Note: the PDK is modified. The flow below ran on IHP SG13G2 with a modified .lib file, in which the cells' delays, pin capacitances and power were randomly rescaled. The results are therefore not those of the original IHP SG13G2. The other PDK files (.lef, .gds, wire RC) are unchanged.

===== src/rtl/pwl_activation_pipe.sv =====
// Programmable piecewise-linear activation: y = bias[k] +/- ((x - start[k]) >> shift[k]).
// Three pipeline stages: segment select, slope shift, bias add with saturation.
module pwl_activation_pipe #(
   parameter int DATA_W  = 16,
   parameter int SEGS    = 8,
   parameter int SHIFT_W = 5,
   localparam int AW     = $clog2(SEGS)
) (
   input  logic               clk,
   input  logic               rst,
   input  logic               cfg_we,
   input  logic [AW-1:0]      cfg_addr,
   input  logic [DATA_W-1:0]  cfg_start,
   input  logic [SHIFT_W-1:0] cfg_shift,
   input  logic               cfg_neg,
   input  logic [DATA_W-1:0]  cfg_bias,
   input  logic               in_valid,
   output logic               in_ready,
   input  logic [DATA_W-1:0]  in_x,
   output logic               out_valid,
   input  logic               out_ready,
   output logic [DATA_W-1:0]  out_y
);

   localparam int SW = DATA_W + 2;

   logic [DATA_W-1:0]  t_start [SEGS];
   logic [SHIFT_W-1:0] t_shift [SEGS];
   logic               t_neg   [SEGS];
   logic [DATA_W-1:0]  t_bias  [SEGS];

   logic en1, en2, en3;
   logic v1, v2, v3;

   logic [DATA_W-1:0]  x1, s1, b1;
   logic [SHIFT_W-1:0] sh1;
   logic               ng1, z1;

   logic [DATA_W:0]    t2;
   logic [DATA_W-1:0]  b2;
   logic               ng2;

   logic [AW-1:0]      k;
   logic               below;
   logic [DATA_W:0]    delta;
   logic [DATA_W:0]    term;
   logic [SW-1:0]      sum;
   logic [DATA_W-1:0]  sat;

   assign en3       = !v3 || out_ready;
   assign en2       = !v2 || en3;
   assign en1       = !v1 || en2;
   assign in_ready  = en1;
   assign out_valid = v3;

   // Reset table maps every input to a constant zero.
   always_ff @(posedge clk) begin
      if (!rst) begin
         for (int i = 0; i < SEGS; i++) begin
            t_start[i] <= {1'b1, {(DATA_W-1){1'b0}}};
            t_shift[i] <= '1;
            t_neg[i]   <= 1'b0;
            t_bias[i]  <= '0;
         end
      end else if (cfg_we) begin
         t_start[cfg_addr] <= cfg_start;
         t_shift[cfg_addr] <= cfg_shift;
         t_neg[cfg_addr]   <= cfg_neg;
         t_bias[cfg_addr]  <= cfg_bias;
      end
   end

   always_comb begin
      k = '0;
      for (int i = 0; i < SEGS; i++) begin
         if ($signed(in_x) >= $signed(t_start[i])) k = AW'(i);
      end
      below = $signed(in_x) < $signed(t_start[0]);
      if (below) k = '0;
   end

   always_ff @(posedge clk) begin
      if (!rst) begin
         v1 <= 1'b0;
      end else if (en1) begin
         v1  <= in_valid;
         x1  <= in_x;
         s1  <= t_start[k];
         sh1 <= t_shift[k];
         ng1 <= t_neg[k];
         b1  <= t_bias[k];
         z1  <= below;
      end
   end

   always_comb begin
      delta = {x1[DATA_W-1], x1} - {s1[DATA_W-1], s1};
      if (z1) delta = '0;
      term = (sh1 == '1) ? '0 : (delta >> sh1);
   end

   always_ff @(posedge clk) begin
      if (!rst) begin
         v2 <= 1'b0;
      end else if (en2) begin
         v2  <= v1;
         t2  <= term;
         b2  <= b1;
         ng2 <= ng1;
      end
   end

   // Sum is in range when the bits above the output sign all agree.
   always_comb begin
      if (ng2) sum = {{2{b2[DATA_W-1]}}, b2} - {1'b0, t2};
      else     sum = {{2{b2[DATA_W-1]}}, b2} + {1'b0, t2};
      if (sum[SW-1:DATA_W-1] == '0 || sum[SW-1:DATA_W-1] == '1)
         sat = sum[DATA_W-1:0];
      else if (sum[SW-1])
         sat = {1'b1, {(DATA_W-1){1'b0}}};
      else
         sat = {1'b0, {(DATA_W-1){1'b1}}};
   end

   always_ff @(posedge clk) begin
      if (!rst) begin
         v3    <= 1'b0;
         out_y <= '0;
      end else if (en3) begin
         v3 <= v2;
         if (v2) out_y <= sat;
      end
   end

endmodule


===== config.mk =====
export PLATFORM = ihp-sg13g2
export DESIGN_NAME = pwl_activation_pipe
export DESIGN_NICKNAME = d
export VERILOG_FILES = /design/src/rtl/pwl_activation_pipe.sv
export SDC_FILE = /design/constraint.sdc
export NUM_CORES = 1
export LEC_CHECK = 0
export ABC_CLOCK_PERIOD_IN_PS = 9530
export BUFFER_PORTS_ARGS = -buffer_cell sg13g2_buf_2
export CORE_MARGIN = 25
export CORE_UTILIZATION = 25
export DETAILED_ROUTE_END_ITERATION = 7
export LIB_FILES = /design/modified/sg13g2_stdcell_typ_1p20V_25C.lib
export PLACE_DENSITY_LB_ADDON = 0.05
export RECOVER_POWER = 25
export SYNTH_ARGS = -nofsm -noshare
export SYNTH_HDL_FRONTEND = slang
export SYNTH_SLANG_ARGS = --single-unit
export TNS_END_PERCENT = 100

===== constraint.sdc =====
create_clock -name clk -period 9.53 [get_ports clk]
set_input_delay 1.906 -clock clk [delete_from_list [all_inputs] [get_ports clk]]
set_output_delay 1.906 -clock clk [all_outputs]
set_load 0.005 [all_outputs]

===== ihp-sg13g2_excerpts/config.mk =====
# From ihp-sg13g2/config.mk (excerpt)
# A value set with ?= is a default, which the design's own settings replace.
export DONT_USE_CELLS += \
sg13g2_lgcp_1 \
sg13g2_sighold \
sg13g2_slgcp_1 \
sg13g2_dfrbp_2
export MIN_ROUTING_LAYER    ?= Metal2
export MAX_ROUTING_LAYER    ?= Metal5

===== ihp-sg13g2_excerpts/tech.lef =====
# From ihp-sg13g2/lef/sg13g2_tech.lef (excerpt)
LAYER Metal1
  TYPE ROUTING ;
  DIRECTION HORIZONTAL ;
  PITCH 0.42 ;
  WIDTH 0.16 ;
END Metal1
LAYER Metal2
  TYPE ROUTING ;
  DIRECTION VERTICAL ;
  PITCH 0.48 ;
  WIDTH 0.20 ;
END Metal2
LAYER Metal3
  TYPE ROUTING ;
  DIRECTION HORIZONTAL ;
  PITCH 0.42 ;
  WIDTH 0.20 ;
END Metal3
LAYER Metal4
  TYPE ROUTING ;
  DIRECTION VERTICAL ;
  PITCH 0.48 ;
  WIDTH 0.20 ;
END Metal4
LAYER Metal5
  TYPE ROUTING ;
  DIRECTION HORIZONTAL ;
  PITCH 0.42 ;
  WIDTH 0.20 ;
END Metal5
# From ihp-sg13g2/lef/sg13g2_stdcell.lef (excerpt)
SITE CoreSite
  CLASS CORE ;
  SIZE 0.48 BY 3.78 ;
END CoreSite

===== ihp-sg13g2_excerpts/setRC.tcl =====
# From ihp-sg13g2/setRC.tcl (excerpt)
# Resistance in kohm and capacitance in pF, per um of wire. Final timing uses extracted values instead.
set_layer_rc -layer Metal2 -resistance 2.53519E-03 -capacitance 1.69121E-04
set_layer_rc -layer Metal3 -resistance 1.54329E-03 -capacitance 1.82832E-04
set_layer_rc -layer Metal4 -resistance 6.31424E-04 -capacitance 1.66454E-04
set_layer_rc -layer Metal5 -resistance 6.84051E-04 -capacitance 8.57431E-05
set_wire_rc -signal -resistance 2.07259E-03 -capacitance 1.73072E-04
set_wire_rc -clock -resistance 2.48603E-03 -capacitance 1.44812E-04

===== ihp-sg13g2_excerpts/modified/cells.lib =====
/* Modified .lib (not the original IHP SG13G2 values) */
/* An excerpt, not the whole library; the values are the modified ones that the flow read. Cells:
   for some kinds of gate, the type with the most total area after synthesis. It also covers part of
   the worst setup path after synthesis. Delay tables are given for some arcs of that path, cut to
   the rows and columns near its slews and loads. Of an arc's conditions, only those that set its
   delay on the path are kept. The other tables are samples, cut to their first index points.
   Everything else is left out. */
/* /design/modified/sg13g2_stdcell_typ_1p20V_25C.lib (modified) */
library (sg13g2_stdcell_typ_1p20V_25C) {
  delay_model : table_lookup;
  capacitive_load_unit (1,pf);
  leakage_power_unit : "1pW";
  time_unit : "1ns";
  voltage_unit : "1V";
  nom_voltage : 1.2;
  power_lut_template (POWER_7x7ds1) {
    variable_1 : input_transition_time;
    variable_2 : total_output_net_capacitance;
  }
  lu_table_template (TIMING_DELAY_7x7ds1) {
    variable_1 : input_net_transition;
    variable_2 : total_output_net_capacitance;
  }
  power_lut_template (passive_POWER_7x1ds1) {
    variable_1 : input_transition_time;
  }
  cell (sg13g2_a21o_1) {
    area : 12.7008;
    pin (X) {
      direction : "output";
      function : "((A1*A2)+B1)";
      max_capacitance : 0.3;
      timing () {
        related_pin : "A1";
        timing_sense : positive_unate;
        timing_type : combinational;
        when : "!B1";
        cell_rise (TIMING_DELAY_7x7ds1) {
          index_1 ("0.0966, 0.174, 0.3294");
          index_2 ("0.001, 0.0234");
          values ( \
            "0.164467, 0.264317", \
            "0.200314, 0.301748", \
            "0.253116, 0.356479" \
          );
        }
      }
    }
    pin (A1) {
      direction : "input";
      capacitance : 0.00260888;
    }
    pin (A2) {
      direction : "input";
      capacitance : 0.00269505;
    }
    pin (B1) {
      direction : "input";
      capacitance : 0.00252636;
    }
  }
  cell (sg13g2_a21oi_1) {
    area : 9.072;
    cell_leakage_power : 82.4234;
    pin (Y) {
      direction : "output";
      function : "!((A1*A2)+B1)";
      max_capacitance : 0.3;
    }
    pin (A1) {
      direction : "input";
      capacitance : 0.00289336;
    }
    pin (A2) {
      direction : "input";
      capacitance : 0.00292751;
    }
    pin (B1) {
      direction : "input";
      capacitance : 0.00276316;
    }
  }
  cell (sg13g2_and2_1) {
    area : 9.072;
    cell_leakage_power : 155.499;
    pin (X) {
      direction : "output";
      function : "(A*B)";
      max_capacitance : 0.3;
    }
    pin (A) {
      direction : "input";
      capacitance : 0.0022883;
    }
    pin (B) {
      direction : "input";
      capacitance : 0.00228251;
    }
  }
  cell (sg13g2_and3_1) {
    area : 12.7008;
    pin (X) {
      direction : "output";
      function : "(A*B*C)";
      max_capacitance : 0.3;
      timing () {
        related_pin : "C";
        timing_sense : positive_unate;
        timing_type : combinational;
        cell_rise (TIMING_DELAY_7x7ds1) {
          index_1 ("0.0186, 0.0966");
          index_2 ("0.001, 0.0234");
          values ( \
            "0.136945, 0.237171", \
            "0.17556, 0.276655" \
          );
        }
      }
    }
    pin (A) {
      direction : "input";
      capacitance : 0.00228215;
    }
    pin (B) {
      direction : "input";
      capacitance : 0.00226297;
    }
    pin (C) {
      direction : "input";
      capacitance : 0.00227023;
    }
  }
  cell (sg13g2_buf_1) {
    area : 7.2576;
    cell_leakage_power : 125.761;
    pin (X) {
      direction : "output";
      function : "A";
      max_capacitance : 0.3;
      timing () {
        related_pin : "A";
        timing_sense : positive_unate;
        timing_type : combinational;
        cell_rise (TIMING_DELAY_7x7ds1) {
          index_1 ("0.0186, 0.0966, 0.174, 0.3294, 0.6408");
          index_2 ("0.001, 0.0234, 0.039, 0.0648");
          values ( \
            "0.0685872, 0.159135, 0.21927, 0.31853", \
            "0.114505, 0.205935, 0.266167, 0.365272", \
            "0.143227, 0.235675, 0.295793, 0.395065", \
            "0.183413, 0.279732, 0.339737, 0.43856", \
            "0.237437, 0.343631, 0.403121, 0.501819" \
          );
        }
      }
    }
    pin (A) {
      direction : "input";
      capacitance : 0.00158437;
    }
  }
  cell (sg13g2_dfrbpq_1) {
    area : 48.9888;
    cell_leakage_power : 393.097;
    pin (Q) {
      direction : "output";
      function : "IQ";
      max_capacitance : 0.3;
      timing () {
        related_pin : "CLK";
        timing_sense : non_unate;
        timing_type : rising_edge;
        cell_rise (TIMING_DELAY_7x7ds1) {
          index_1 ("0.0186, 0.0966");
          index_2 ("0.001, 0.0234, 0.039");
          values ( \
            "0.214147, 0.303532, 0.362875", \
            "0.26562, 0.355792, 0.415294" \
          );
        }
      }
    }
    pin (CLK) {
      direction : "input";
      capacitance : 0.00229883;
      internal_power () {
        rise_power (passive_POWER_7x1ds1) {
          index_1 ("0.0186, 0.0966");
          values ( \
            "0.0153551, 0.0148181" \
          );
        }
      }
    }
    pin (D) {
      direction : "input";
      capacitance : 0.00117828;
    }
    pin (RESET_B) {
      direction : "input";
      capacitance : 0.00422193;
    }
    ff (IQ,IQN) {
      clear : "RESET_B'";
      clocked_on : "CLK";
      next_state : "D";
    }
  }
  cell (sg13g2_inv_1) {
    area : 5.4432;
    cell_leakage_power : 46.6224;
    pin (Y) {
      direction : "output";
      function : "!(A)";
      max_capacitance : 0.3;
      timing () {
        related_pin : "A";
        timing_sense : negative_unate;
        timing_type : combinational;
        cell_rise (TIMING_DELAY_7x7ds1) {
          index_1 ("0.0966, 0.174");
          index_2 ("0.001, 0.0234");
          values ( \
            "0.0529784, 0.169414", \
            "0.0657809, 0.21417" \
          );
        }
      }
    }
    pin (A) {
      direction : "input";
      capacitance : 0.00215059;
    }
  }
  cell (sg13g2_mux2_1) {
    area : 18.144;
    cell_leakage_power : 248.802;
    pin (X) {
      direction : "output";
      function : "(!S*A0)+(S*A1)";
      max_capacitance : 0.3;
      timing () {
        related_pin : "A0";
        timing_sense : positive_unate;
        timing_type : combinational;
        cell_fall (TIMING_DELAY_7x7ds1) {
          index_1 ("0.0186, 0.0966, 0.174");
          index_2 ("0.001, 0.0234");
          values ( \
            "0.105932, 0.187061", \
            "0.140373, 0.222691", \
            "0.166466, 0.251256" \
          );
        }
      }
    }
    pin (A0) {
      direction : "input";
      capacitance : 0.00233566;
    }
    pin (A1) {
      direction : "input";
      capacitance : 0.00242307;
    }
    pin (S) {
      direction : "input";
      capacitance : 0.00424226;
    }
  }
  cell (sg13g2_nand2_1) {
    area : 7.2576;
    cell_leakage_power : 87.7452;
    pin (Y) {
      direction : "output";
      function : "!(A*B)";
      max_capacitance : 0.3;
      timing () {
        related_pin : "A";
        timing_sense : negative_unate;
        timing_type : combinational;
        cell_rise (TIMING_DELAY_7x7ds1) {
          index_1 ("0.0186, 0.0966");
          index_2 ("0.001, 0.0234, 0.039");
          values ( \
            "0.0233995, 0.0894661, 0.133999", \
            "0.0450168, 0.133398, 0.17952" \
          );
        }
      }
      internal_power () {
        related_pin : "B";
        rise_power (POWER_7x7ds1) {
          index_1 ("0.0186, 0.0966");
          index_2 ("0.001, 0.0234");
          values ( \
            "0.00364448, 0.00392014", \
            "0.00335947, 0.0036658" \
          );
        }
      }
    }
    pin (A) {
      direction : "input";
      capacitance : 0.00236646;
    }
    pin (B) {
      direction : "input";
      capacitance : 0.00244206;
    }
  }
  cell (sg13g2_nor2_1) {
    area : 7.2576;
    cell_leakage_power : 64.6803;
    pin (Y) {
      direction : "output";
      function : "!(A+B)";
      max_capacitance : 0.3;
      timing () {
        related_pin : "A";
        timing_sense : negative_unate;
        timing_type : combinational;
        cell_rise (TIMING_DELAY_7x7ds1) {
          index_1 ("0.0186, 0.0966");
          index_2 ("0.001, 0.0234");
          values ( \
            "0.0746673, 0.307792", \
            "0.116787, 0.363191" \
          );
        }
      }
    }
    pin (A) {
      direction : "input";
      capacitance : 0.00261498;
    }
    pin (B) {
      direction : "input";
      capacitance : 0.00251039;
    }
  }
  cell (sg13g2_o21ai_1) {
    area : 9.072;
    cell_leakage_power : 119.042;
    pin (Y) {
      direction : "output";
      function : "!((A1+A2)*B1)";
      max_capacitance : 0.3;
      timing () {
        related_pin : "A1";
        timing_sense : negative_unate;
        timing_type : combinational;
        cell_fall (TIMING_DELAY_7x7ds1) {
          index_1 ("0.174, 0.3294");
          index_2 ("0.001, 0.0234, 0.039");
          values ( \
            "0.104268, 0.239306, 0.317901", \
            "0.129305, 0.295277, 0.382743" \
          );
        }
      }
      internal_power () {
        related_pin : "B1";
        rise_power (POWER_7x7ds1) {
          index_1 ("0.0186, 0.0966, 0.174");
          index_2 ("0.001, 0.0234, 0.039");
          values ( \
            "0.00239933, 0.00312693, 0.00311613", \
            "0.00218205, 0.00279254, 0.00284775", \
            "0.00239212, 0.0025876, 0.00278078" \
          );
        }
      }
    }
    pin (A1) {
      direction : "input";
      capacitance : 0.00337155;
    }
    pin (A2) {
      direction : "input";
      capacitance : 0.0033406;
    }
    pin (B1) {
      direction : "input";
      capacitance : 0.00320963;
    }
  }
  cell (sg13g2_or3_1) {
    area : 12.7008;
    cell_leakage_power : 110.95;
    pin (X) {
      direction : "output";
      function : "(A+B+C)";
      max_capacitance : 0.3;
      timing () {
        related_pin : "B";
        timing_sense : positive_unate;
        timing_type : combinational;
        cell_fall (TIMING_DELAY_7x7ds1) {
          index_1 ("0.0186, 0.0966, 0.174");
          index_2 ("0.001, 0.0234, 0.039");
          values ( \
            "0.213939, 0.339167, 0.402358", \
            "0.260974, 0.38665, 0.450523", \
            "0.295872, 0.42419, 0.488483" \
          );
        }
      }
    }
    pin (A) {
      direction : "input";
      capacitance : 0.00249046;
    }
    pin (B) {
      direction : "input";
      capacitance : 0.00242652;
    }
    pin (C) {
      direction : "input";
      capacitance : 0.00230696;
    }
  }
  cell (sg13g2_tiehi) {
    area : 7.2576;
    cell_leakage_power : 35.4203;
    pin (L_HI) {
      direction : "output";
      function : "1";
    }
  }
  cell (sg13g2_xnor2_1) {
    area : 14.5152;
    cell_leakage_power : 112.965;
    pin (Y) {
      direction : "output";
      function : "!(A^B)";
      max_capacitance : 0.3;
      timing () {
        related_pin : "A";
        timing_sense : non_unate;
        timing_type : combinational;
        cell_rise (TIMING_DELAY_7x7ds1) {
          index_1 ("0.0186, 0.0966, 0.174");
          index_2 ("0.001, 0.0234, 0.039");
          values ( \
            "0.102265, 0.35046, 0.519532", \
            "0.154043, 0.410936, 0.580693", \
            "0.186209, 0.46317, 0.634393" \
          );
        }
      }
    }
    pin (A) {
      direction : "input";
      capacitance : 0.00466609;
    }
    pin (B) {
      direction : "input";
      capacitance : 0.0042233;
    }
  }
}

# results with the modified .lib
* Cells and area after synthesis, for the excerpt's cell types
Instances and area:
- dfrbpq_1 | count 412, total area 20183.4 um2
- nand2_1 | count 575, total area 4173.1 um2
- o21ai_1 | count 424, total area 3846.5 um2
- buf_1 | count 388, total area 2815.9 um2
- mux2_1 | count 111, total area 2014.0 um2
- a21oi_1 | count 207, total area 1877.9 um2
- nor2_1 | count 208, total area 1509.6 um2
- inv_1 | count 177, total area 963.4 um2
- xnor2_1 | count 49, total area 711.2 um2
- a21o_1 | count 31, total area 393.7 um2
- and2_1 | count 23, total area 208.7 um2
- and3_1 | count 13, total area 165.1 um2
- or3_1 | count 8, total area 101.6 um2
- tiehi | count 1, total area 7.3 um2
- types not in the excerpt (24) | count 722, total area 8233.9 um2
- all cells | count 3349, total area 47205.4 um2

* Slew, load and delay along the worst setup path after synthesis
OpenSTA, ideal clock, no wires.
Start of the path: path type input to register, input arrival 1.9060 ns
Arcs:
- buf_1 | timing arc A->X, transitions fall->fall, slew at the input 0.0000 ns, fanout 7, load 0.0218 pF, cell delay 0.1321 ns
- inv_1 | timing arc A->Y, transitions fall->rise, slew at the input 0.1033 ns, fanout 3, load 0.0077 pF, cell delay 0.0899 ns
- buf_1 | timing arc A->X, transitions rise->rise, slew at the input 0.0729 ns, fanout 10, load 0.0310 pF, cell delay 0.2210 ns
- o21ai_1 | timing arc A1->Y, transitions rise->fall, slew at the input 0.1855 ns, fanout 1, load 0.0024 pF, cell delay 0.1147 ns
- or3_1 | timing arc B->X, transitions fall->fall, slew at the input 0.0625 ns, fanout 1, load 0.0028 pF, cell delay 0.2507 ns
- a221oi_1 | timing arc A2->Y, transitions fall->rise, slew at the input 0.0571 ns, fanout 1, load 0.0026 pF, cell delay 0.2085 ns
- a21o_1 | timing arc A1->X, transitions rise->rise, slew at the input 0.1472 ns, fanout 3, load 0.0075 pF, cell delay 0.2173 ns
- and3_1 | timing arc C->X, transitions rise->rise, slew at the input 0.0683 ns, fanout 1, load 0.0030 pF, cell delay 0.1704 ns
- a221oi_1 | timing arc B2->Y, transitions rise->fall, slew at the input 0.0444 ns, fanout 1, load 0.0032 pF, cell delay 0.0976 ns
- o21ai_1 | timing arc A2->Y, transitions fall->rise, slew at the input 0.1036 ns, fanout 1, load 0.0016 pF, cell delay 0.1093 ns
- buf_1 | timing arc A->X, transitions rise->rise, slew at the input 0.0766 ns, fanout 3, load 0.0048 pF, cell delay 0.1182 ns
- buf_1 | timing arc A->X, transitions rise->rise, slew at the input 0.0443 ns, fanout 10, load 0.0401 pF, cell delay 0.2391 ns
- buf_1 | timing arc A->X, transitions rise->rise, slew at the input 0.2363 ns, fanout 10, load 0.0387 pF, cell delay 0.3121 ns
- mux2_1 | timing arc S->X, transitions rise->fall, slew at the input 0.2293 ns, fanout 1, load 0.0023 pF, cell delay 0.2267 ns
- mux2_1 | timing arc A0->X, transitions fall->fall, slew at the input 0.0384 ns, fanout 1, load 0.0012 pF, cell delay 0.1154 ns
End of the path: arrival time 4.5289 ns, data required time 9.3604 ns, setup slack 4.8316 ns

# results with the modified .lib
==> impl_metrics.ini <==
[cells_and_area]
nFillCells = 12900
multi_input_area_um2 = 22100
insertedDiodeCount = 0
syn_to_final_growth_pct = 10.4
final_net_count = 3798
drive_gt1_frac = 0.0390
layout_commonest_cell = nand2_1
mostFrequentLayoutCells = 575 x nand2_1, 424 x o21ai_1, 412 x dfrbpq_1, 412 x tiehi, 317 x buf_1
seq_area_um2 = 20200

[clock_tree]
ctsResizeCount = 0
cts_tree = built
numCtsBuffers = 61
cts_setup_buffers = 0
holdBufCountCts = 0
clk_latency_ps = 420
root_buffer = buf_16
clkSinkCount = 412
cts_max_path_buffers = 3
cts.clk_slew.worst_paths_ps = 40
htreeDepth = 3

[worst_setup_path]
crit_path_end_kind = register
r2r_start = t2[2]$_SDFFCE_PP0P_
setup.worst_path.start = in_x[7]
r2r-end = out_y[12]$_SDFFE_PN0P_
ff2ff_setup_slack_ps = 4680
arrival_ps = 6350
ff2ff_path_depth = 14
cp_data_required_time_ps = 9780
start_kind = input pin
worstSetupEndpoint = b1[9]$_DFFE_PP_
crit_type = in -> reg
worstPathMaxFanout = 8

[route]
final_antenna_net_count = 0
drt-wirelength-per-cell_um = 33.9
route.vias.total = 22600
drt_first_iter_violations = 1269
first_pass_iters = 5
routed_wl_mm = 127
post-route-drc-count = 0
vias_per_cell = 6.04

[global_routing]
use_metal2 = 0.150
grt_use_metal4 = 0.000317
antenna_found_initial = 0
grt_start_max_net_pins = 9
metal3_usage = 0.128
grt_busiest_layer = Metal2
grt_pass1_wl_mm = 185
grtUsageTotal = 0.0691
grt_pass1_vias = 23600
grt_overflow_total = 0

[yosys]
synth_compound_area_frac = 0.169
syn_inst = 3349
synthFlopType = dfrbpq_1
synth_top_area_frac = 0.428
muxShareOfSynthArea = 0.0459
synth_comb_area_leader = simple AND/OR/NAND/NOR gates
synth.distinct_cells = 38
syn_avg_cell_area_um2 = 14.1
synth_xor_area_frac = 0.0224
synth_top_area_cell = dfrbpq_1
synth_area_um2 = 47200
yosysWarnings = 1
yosys.area_share.simple = 0.231
ys_seq_area_frac = 0.428
ys_seq_elements = 412
yosys-top-cells-area = dfrbpq_1 43%, nand2_1 8.8%, o21ai_1 8.1%

[timing]
period_share = 0.641
fanout_violations = 0
hold_violations = 0
tightest_slew_ps = 1410
fin_worst_skew_ps = 16.8
finalCriticalPeriod_ps = 6100
worst_slack_ps = 3430
fmax_mhz = 164
relSlewSlack = 0.439
setup_violations = 0
setup_tns_ps = 0
rsz0062_at_grt = false
slew_viol_final = 0

[die]
dieWidth_um = 485
n_tap_cell = 0
die_h_um = 485
core_um2 = 187000
fp-row-count = 114
num_io_pins = 80
start_util = 0.252
die_area_um2 = 235000

[status]
status = completed

[run]
maxCapViolations = 0

[placed_design]
place.gp.congestion = 0.477
portBuffers = 79
place_ws_ps = 2950
dp_hpwl_mm = 103

[power_and_ir_drop]
leakage_nw = 5420
vdd_drop_max_mv = 1.84
power_density_nw_per_um2 = 105
p_total_mw = 5.45

[hold_path]
worstHoldPathType = reg -> reg
==> synthesized netlist by cell type, types with 2 or more instances <==
cell type  instances
nand3b_1          44
and3_1            13
and2_1            23
buf_4             26
nor2_1           208
a21oi_1          207
buf_16             2
or2_1              9
or4_1              4
nor2b_2            2
and4_1             6
xor2_1            24
a21o_1            31
nand4_1           27
nor2b_1           49
a22oi_1           45
nor4_1            52
nand2b_1          75
buf_1            388
nor2_2             3
buf_8             13
a21oi_2            6
buf_2             36
nor3_1           124
inv_1            177
a221oi_1          89
nor3_2             2
dfrbpq_1         412
mux4_1             4
nor4_2             4
xnor2_1           49
nand2_1          575
nand3_1           75
mux2_1           111
or3_1              8
o21ai_1          424
==> power breakdown <==
| group | internal (mW) | total [mW] | switching, mW |
|---|---|---|---|
| sequential | 3.34 | 3.39 | 0.0493 |
| combinational | 0.277 | 0.566 | 0.288 |
| clock | 0.995 | 1.49 | 0.491 |
| total | 4.62 | 5.45 | 0.829 |
==> how the worst min path moves through the flow <==
stage	startpoint	end	slack, ps	cells past startpoint
global route	t_bias[4][9]$_SDFFCE_PN0P_	t_bias[4][9]$_SDFFCE_PN0P_	400	2
finish	t_bias[1][12]$_SDFFCE_PN0P_	t_bias[1][12]$_SDFFCE_PN0P_	380	2
CTS	t_bias[1][12]$_SDFFCE_PN0P_	t_bias[1][12]$_SDFFCE_PN0P_	380	2
floorplan	t_bias[1][0]$_SDFFCE_PN0P_	t_bias[1][0]$_SDFFCE_PN0P_	350	2
detailed placement	t_bias[1][12]$_SDFFCE_PN0P_	t_bias[1][12]$_SDFFCE_PN0P_	370	2
global placement	t_bias[1][3]$_SDFFCE_PN0P_	t_bias[1][3]$_SDFFCE_PN0P_	360	2
==> flip-flops by register name, summed over array words and instances, names as in the netlist, 8 cells and up <==
name and flops:
out_y 16, t_neg 8, x1 16, t_shift 40, b2 16, s1 16, t2 17, t_start 128
b1 16, t_bias 128
==> layer usage <==
metal,wire length [um],up-vias
Metal1,-,11900
Metal3,64200,305
Metal2,61000,10400
Metal5,21,-
Metal4,1650,4
==> kinds of logic after synthesis <==
family / after synthesis
xor gates and xnor gates: 73
other: 1
buffers and inverters: 642
muxes: 115
DFF: 412
AOI/OAI and AO/OA: 802
and+or+nand+nor: 1304
==> per-stage QoR <==
stage                     instances  hold WS (ps)  area, um^2  utilization
after floorplan                3760           347       50200            -
after global placement         3673           360       49200        0.263
after detailed placement       3673           366       49200        0.263
after CTS                      3741           380       52100        0.279
after global routing           3741           399       52100        0.279
final                          3741           378       52100        0.279
==> area by class of cell <==
type,count,area share
multi-input combinational,2294,0.425
inverter,177,0.0185
clock inverter,1,0.000139
clock buffer,67,0.0571
sequential,412,0.387
tie,412,0.0574
timing repair buffer,378,0.0548
==> critical path: stages <==
cell,delay [ps]
buf_2,130
inv_1,150
buf_1,330
nor2_1,180
nor4_1,490
nand2_1,130
a21oi_1,130
or3_1,230
nand3_1,230
buf_1,320
nor2_1,770
buf_1,430
buf_1,380
a221oi_1,240
mux2_1,170
mux2_1,120
Note: power is estimated with default switching activity, not from simulation.
